==> src/rtl/pipe_stage_skid_if.sv <==
// rtl/pipe_stage_skid_if.sv - valid/ready payload bus between pipeline stages
interface pipe_stage_skid_if #(
  parameter int DATA_W = 64
);
  logic              in_valid_i;
  logic              in_ready_o;
  logic [DATA_W-1:0] in_data_i;
  logic              out_valid_o;
  logic              out_ready_i;
  logic [DATA_W-1:0] out_data_o;

  // slave: the stage itself; master: the environment driving it
  modport slave (
    input  in_valid_i, in_data_i, out_ready_i,
    output in_ready_o, out_valid_o, out_data_o
  );

  modport master (
    output in_valid_i, in_data_i, out_ready_i,
    input  in_ready_o, out_valid_o, out_data_o
  );
endinterface

==> src/rtl/pipe_stage_skid.sv <==
// rtl/pipe_stage_skid.sv - pipeline stage with 2-entry skid buffer, stall and flush-to-NOP
// PIPE_STAGE_PERF_EN adds saturating stall/flush counters.
module pipe_stage_skid #(
  parameter int                 DATA_W  = 64,
  parameter logic [DATA_W-1:0]  NOP_VAL = '0,
  parameter int                 CNT_W   = 16
) (
  input  logic                  clk_i,
  input  logic                  rst_i,
  input  logic                  start_i,
  input  logic                  flush_i,
  input  logic                  stall_i,
`ifdef PIPE_STAGE_PERF_EN
  output logic [CNT_W-1:0]      stall_cnt_o,
  output logic [CNT_W-1:0]      flush_cnt_o,
`endif
  pipe_stage_skid_if.slave      bus
);

  logic              m_valid_q, m_valid_d;
  logic              s_valid_q, s_valid_d;
  logic [DATA_W-1:0] m_data_q, m_data_d;
  logic [DATA_W-1:0] s_data_q, s_data_d;
  logic              in_ready;
  logic              out_valid;
  logic              acc;
  logic              rdy;
  logic              dep;

  // in_ready depends only on the skid flag so the upstream path is registered
  assign in_ready        = start_i & ~s_valid_q;
  assign out_valid       = start_i & m_valid_q;
  assign acc             = bus.in_valid_i & in_ready;
  assign rdy             = bus.out_ready_i & ~stall_i;
  assign dep             = out_valid & rdy;

  assign bus.in_ready_o  = in_ready;
  assign bus.out_valid_o = out_valid;
  assign bus.out_data_o  = m_data_q;

  always_comb begin
    m_valid_d = m_valid_q;
    s_valid_d = s_valid_q;
    m_data_d  = m_data_q;
    s_data_d  = s_data_q;
    if (start_i) begin
      if (flush_i) begin
        m_valid_d = 1'b0;
        s_valid_d = 1'b0;
        m_data_d  = NOP_VAL;
      end else if (!m_valid_q) begin
        if (acc) begin
          m_valid_d = 1'b1;
          m_data_d  = bus.in_data_i;
        end
      end else if (dep) begin
        if (s_valid_q) begin
          m_data_d  = s_data_q;
          s_valid_d = 1'b0;
        end else if (acc) begin
          m_data_d  = bus.in_data_i;
        end else begin
          m_valid_d = 1'b0;
          m_data_d  = NOP_VAL;
        end
      end else if (acc) begin
        s_valid_d = 1'b1;
        s_data_d  = bus.in_data_i;
      end
    end
  end

  always_ff @(posedge clk_i) begin
    if (rst_i) begin
      m_valid_q <= 1'b0;
      s_valid_q <= 1'b0;
      m_data_q  <= NOP_VAL;
      s_data_q  <= NOP_VAL;
    end else begin
      m_valid_q <= m_valid_d;
      s_valid_q <= s_valid_d;
      m_data_q  <= m_data_d;
      s_data_q  <= s_data_d;
    end
  end

`ifdef PIPE_STAGE_PERF_EN
  logic [CNT_W-1:0] stall_cnt_q, stall_cnt_d;
  logic [CNT_W-1:0] flush_cnt_q, flush_cnt_d;

  // counters stick at all-ones rather than wrapping
  always_comb begin
    stall_cnt_d = stall_cnt_q;
    flush_cnt_d = flush_cnt_q;
    if (start_i && m_valid_q && !rdy && !(&stall_cnt_q))
      stall_cnt_d = stall_cnt_q + CNT_W'(1);
    if (start_i && flush_i && !(&flush_cnt_q))
      flush_cnt_d = flush_cnt_q + CNT_W'(1);
  end

  always_ff @(posedge clk_i) begin
    if (rst_i) begin
      stall_cnt_q <= '0;
      flush_cnt_q <= '0;
    end else begin
      stall_cnt_q <= stall_cnt_d;
      flush_cnt_q <= flush_cnt_d;
    end
  end

  assign stall_cnt_o = stall_cnt_q;
  assign flush_cnt_o = flush_cnt_q;
`endif

endmodule

==> src/flat_wrapper.sv <==
// flat-port wrapper written by rule: the top's interface ports become plain ports
module pipe_stage_skid_flat 
#(
  parameter int                 DATA_W  = 64,
  parameter logic [DATA_W-1:0]  NOP_VAL = '0,
  parameter int                 CNT_W   = 16
)
  (clk_i, rst_i, start_i, flush_i, stall_i, bus_in_valid_i, bus_in_data_i, bus_out_ready_i, bus_in_ready_o, bus_out_valid_o, bus_out_data_o);
  pipe_stage_skid_if #(.DATA_W(DATA_W)) bus_i ();
  input  logic clk_i;
  input  logic rst_i;
  input  logic start_i;
  input  logic flush_i;
  input  logic stall_i;
  input wire logic [$bits(bus_i.in_valid_i)-1:0] bus_in_valid_i;
  input wire logic [$bits(bus_i.in_data_i)-1:0] bus_in_data_i;
  input wire logic [$bits(bus_i.out_ready_i)-1:0] bus_out_ready_i;
  output wire logic [$bits(bus_i.in_ready_o)-1:0] bus_in_ready_o;
  output wire logic [$bits(bus_i.out_valid_o)-1:0] bus_out_valid_o;
  output wire logic [$bits(bus_i.out_data_o)-1:0] bus_out_data_o;
  assign bus_i.in_valid_i = bus_in_valid_i;
  assign bus_i.in_data_i = bus_in_data_i;
  assign bus_i.out_ready_i = bus_out_ready_i;
  assign bus_in_ready_o = bus_i.in_ready_o;
  assign bus_out_valid_o = bus_i.out_valid_o;
  assign bus_out_data_o = bus_i.out_data_o;
  pipe_stage_skid #(.DATA_W(DATA_W), .NOP_VAL(NOP_VAL), .CNT_W(CNT_W)) u_core (.clk_i(clk_i), .rst_i(rst_i), .start_i(start_i), .flush_i(flush_i), .stall_i(stall_i), .bus(bus_i));
endmodule
==> config.mk <==
export PLATFORM = asap7
export DESIGN_NAME = pipe_stage_skid_flat
export DESIGN_NICKNAME = d
export VERILOG_FILES = /design/src/rtl/pipe_stage_skid_if.sv /design/src/rtl/pipe_stage_skid.sv /design/src/flat_wrapper.sv
export SDC_FILE = /design/constraint.sdc
export NUM_CORES = 1
export LEC_CHECK = 0
export ABC_AREA = 1
export BUFFER_PORTS_ARGS = -buffer_cell BUFx2_ASAP7_75t_R
export CAP_MARGIN = 40
export CORE_ASPECT_RATIO = 0.75
export CORE_UTILIZATION = 32
export CORNER = WC
export CTS_CLUSTER_DIAMETER = 15
export DETAILED_ROUTE_END_ITERATION = 8
export HOLD_SLACK_MARGIN = 15.0
export PLACE_DENSITY = 0.52
export SYNTH_ARGS = -nofsm -noshare
export SYNTH_HDL_FRONTEND = slang
export SYNTH_SLANG_ARGS = --single-unit
==> constraint.sdc <==
# times in ps, capacitances in fF
create_clock -name clk_i -period 595 [get_ports clk_i]
set_input_delay 178.5 -clock clk_i [delete_from_list [all_inputs] [get_ports clk_i]]
set_output_delay 178.5 -clock clk_i [all_outputs]
set_load 2 [all_outputs]
==> flow_summary.ini <==
[outcome]
status = finished clean

[yosys]
yosys.area.top_type = DFFHQNx1
synth_top_area_frac = 0.352
postSynthAreaPerCell_um2 = 0.123
syn_nets = 945
synth_area_um2 = 108
syn_inst = 874
ys_seq_area_frac = 0.352
ys_types = 19
ys_seq_elements = 130
yosysWarningCount = 1
synth_area_leaders = DFFHQNx1, AOI21x1, OAI21x1, NAND2x1, NOR2x1

[floorplan]
pin_count = 137
die_x_um = 23.2
core_area_um2 = 331
dieHeight_um = 17.9
die_area_um2 = 415
rows = 58
start_util = 0.326

[timing]
worst_slew_pin_slew_ps = 228
rsz0062_at_grt = false
min_period_over_period = 0.894
fin_skew_ps = 7.25
slew_headroom = 0.289
final.setup.tns_ps = 0
fmax_mhz = 1880
final-hold-violation-count = 0
setup_viol = 0
fin_crit_ps = 532
layout_setup_ws_ps = 62.8
maxSlewViolCount = 0
timing.hold.ws_ps = 89.3

[finish]
fin_nets = 1049
fillers = 1711
final_common_cell = BUFx2
areaGrowthSynthToFinish_pct = 14.9
diodes = 0
multi_input_area_um2 = 59.6
ff_latch_area_um2 = 38.0
mostFrequentLayoutCells = BUFx2, NAND2x1, OAI21x1, AOI21x1, DFFHQNx1
layout-drive-gt1-share = 0.270

[power]
p_switching_uw = 146
power.share.sequential = 0.382
power.internal_uw = 416
powerDensity_nw_per_um2 = 4560
leakagePower_nw = 1490
p_sw_frac = 0.259
peakVddDrop_uv = 2320
combPwrFrac = 0.152
p_clk_frac = 0.465

[global_routing]
grt.overflow.total = 0
grt_pass1_wl_um = 3820
grt_pass1_vias = 7144
groute.usage.overall = 0.0732
grt_max_degree = 67

[job]
drv_cap = 0

[critical_path]
cp.arrival_ps = 354
critPathKind = reg2out
critical-path-slowest-cell = DFFHQNx3
crit_chain = INVx3, NAND2x1, INVx1, BUFx2
critPathLaunchType = flip-flop
worstPathRequired_ps = 417
worstSetupStartpoint = u_core.m_valid_q$_SDFFE_PP0P_
end_kind = primary output
worst_r2r_startpoint = u_core.m_valid_q$_SDFFE_PP0P_
crit_fanout = 4
cpPeakStageDelay_ps = 119

[drt]
drt_first_pass_iters = 3
vias = 7506
wirelength_um = 2460
m2_length_um = 1120
drcViolationCount = 0
antenna_left = 0
drt-wirelength-per-cell_um = 2.22
viasPerCell = 6.78
route.m3.wl_um = 1090
drt_iter0_drc = 97
m4WireLength_um = 170

[clock_network]
holdBufCountCts = 0
cts_resized = 0
cts_tree = built
clockRootBuffer = BUFx4
cts_buffers = 17
clk_pin_slew_ps = 25
clock_latency_ps = 126
cts_sinks = 130
cts.path.max_buffers = 2
h-tree-depth = 4
cts_setup_buffers = 0

[min_path]
hold_path_class = in2reg
hp-start = bus_in_data_i[44]

[place]
gp_congestion = 0.515
port_buffers = 136
post-place-ws_ps = 48.5
dpl.hpwl_um = 1650
[area by class of cell]
class / instances / share of cell area
clock buffer: 25 / 0.0484
clock inverter: 7 / 0.00436
inverter: 72 / 0.0260
multi-input combinational: 594 / 0.482
sequential: 130 / 0.307
tap: 116 / 0.0273
timing repair buffer: 163 / 0.106
[per-layer routing]
metal,part of all wire,track usage
M2,0.46,0.184
M6,0,0
M3,0.44,0.131
M7,0,0
M4,0.069,0.0256
M5,0.031,0.0189
[cell families (layout without fill, tap and decap cells)]
logic type	count (synthesis)	count (layout)	share of synthesized area
flip-flops	130	130	0.352
buffers and inverters	150	267	0.0947
AND/OR/NAND/NOR	331	331	0.269
AO/OA/AOI/OAI	263	263	0.284
[Yosys cell counts, drive strengths merged]
| library cell | number |
|---|---|
| INV | 72 |
| AND3 | 1 |
| AOI21 | 129 |
| BUF | 78 |
| AND2 | 64 |
| OA21 | 4 |
| OAI21 | 129 |
| NAND2 | 132 |
| AO21 | 1 |
| DFFHQN | 130 |
| OR3 | 66 |
| NOR2 | 68 |
[worst paths after layout]
check / to / slack (ps) / depth (start not counted)
hold / removal: u_core.s_data_q[44]$_SDFFE_PP0P_ / 89 / 3
hold reg to reg: u_core.bus.out_data_o[41]$_SDFFE_PP0P_ / 92 / 3
setup / recovery: bus_out_valid_o / 63 / 4
setup reg to reg: u_core.s_data_q[36]$_SDFFE_PP0P_ / 148 / 7
[power groups by stage]
stage | Sequential (mW) | Combinational, mW | Clock [mW]
2_1_floorplan | 0.222 | 0.0645 | 0
6_report | 0.216 | 0.0859 | 0.262
3_5_place_dp | 0.223 | 0.0871 | 0
3_3_place_gp | 0.223 | 0.0870 | 0
4_1_cts | 0.216 | 0.0873 | 0.267
5_1_grt | 0.216 | 0.0914 | 0.274
[flip-flops by register name (all words and copies together) (netlist names)]
register	flops
u_core.s_valid_q	1
u_core.m_valid_q	1
u_core.bus.out_data_o	64
u_core.s_data_q	64
[per-stage QoR]
step / instance area [um2] / std cells / power (mW) / util
2_1_floorplan: 108 / 874 / 0.287 / -
3_3_place_gp: 117 / 1075 / 0.310 / 0.355
3_5_place_dp: 117 / 1075 / 0.310 / 0.355
4_1_cts: 124 / 1107 / 0.570 / 0.374
5_1_grt: 124 / 1107 / 0.581 / 0.374
6_report: 124 / 1107 / 0.564 / 0.374
[critical path, delay by kind of cell, from the launching register on]
kind | cells | cell delay, ps
buffers and inverters | 3 | 88
flip-flops | 1 | 119
AND/OR/NAND/NOR | 1 | 21
No activity file was read; power rests on OpenSTA's default activity.
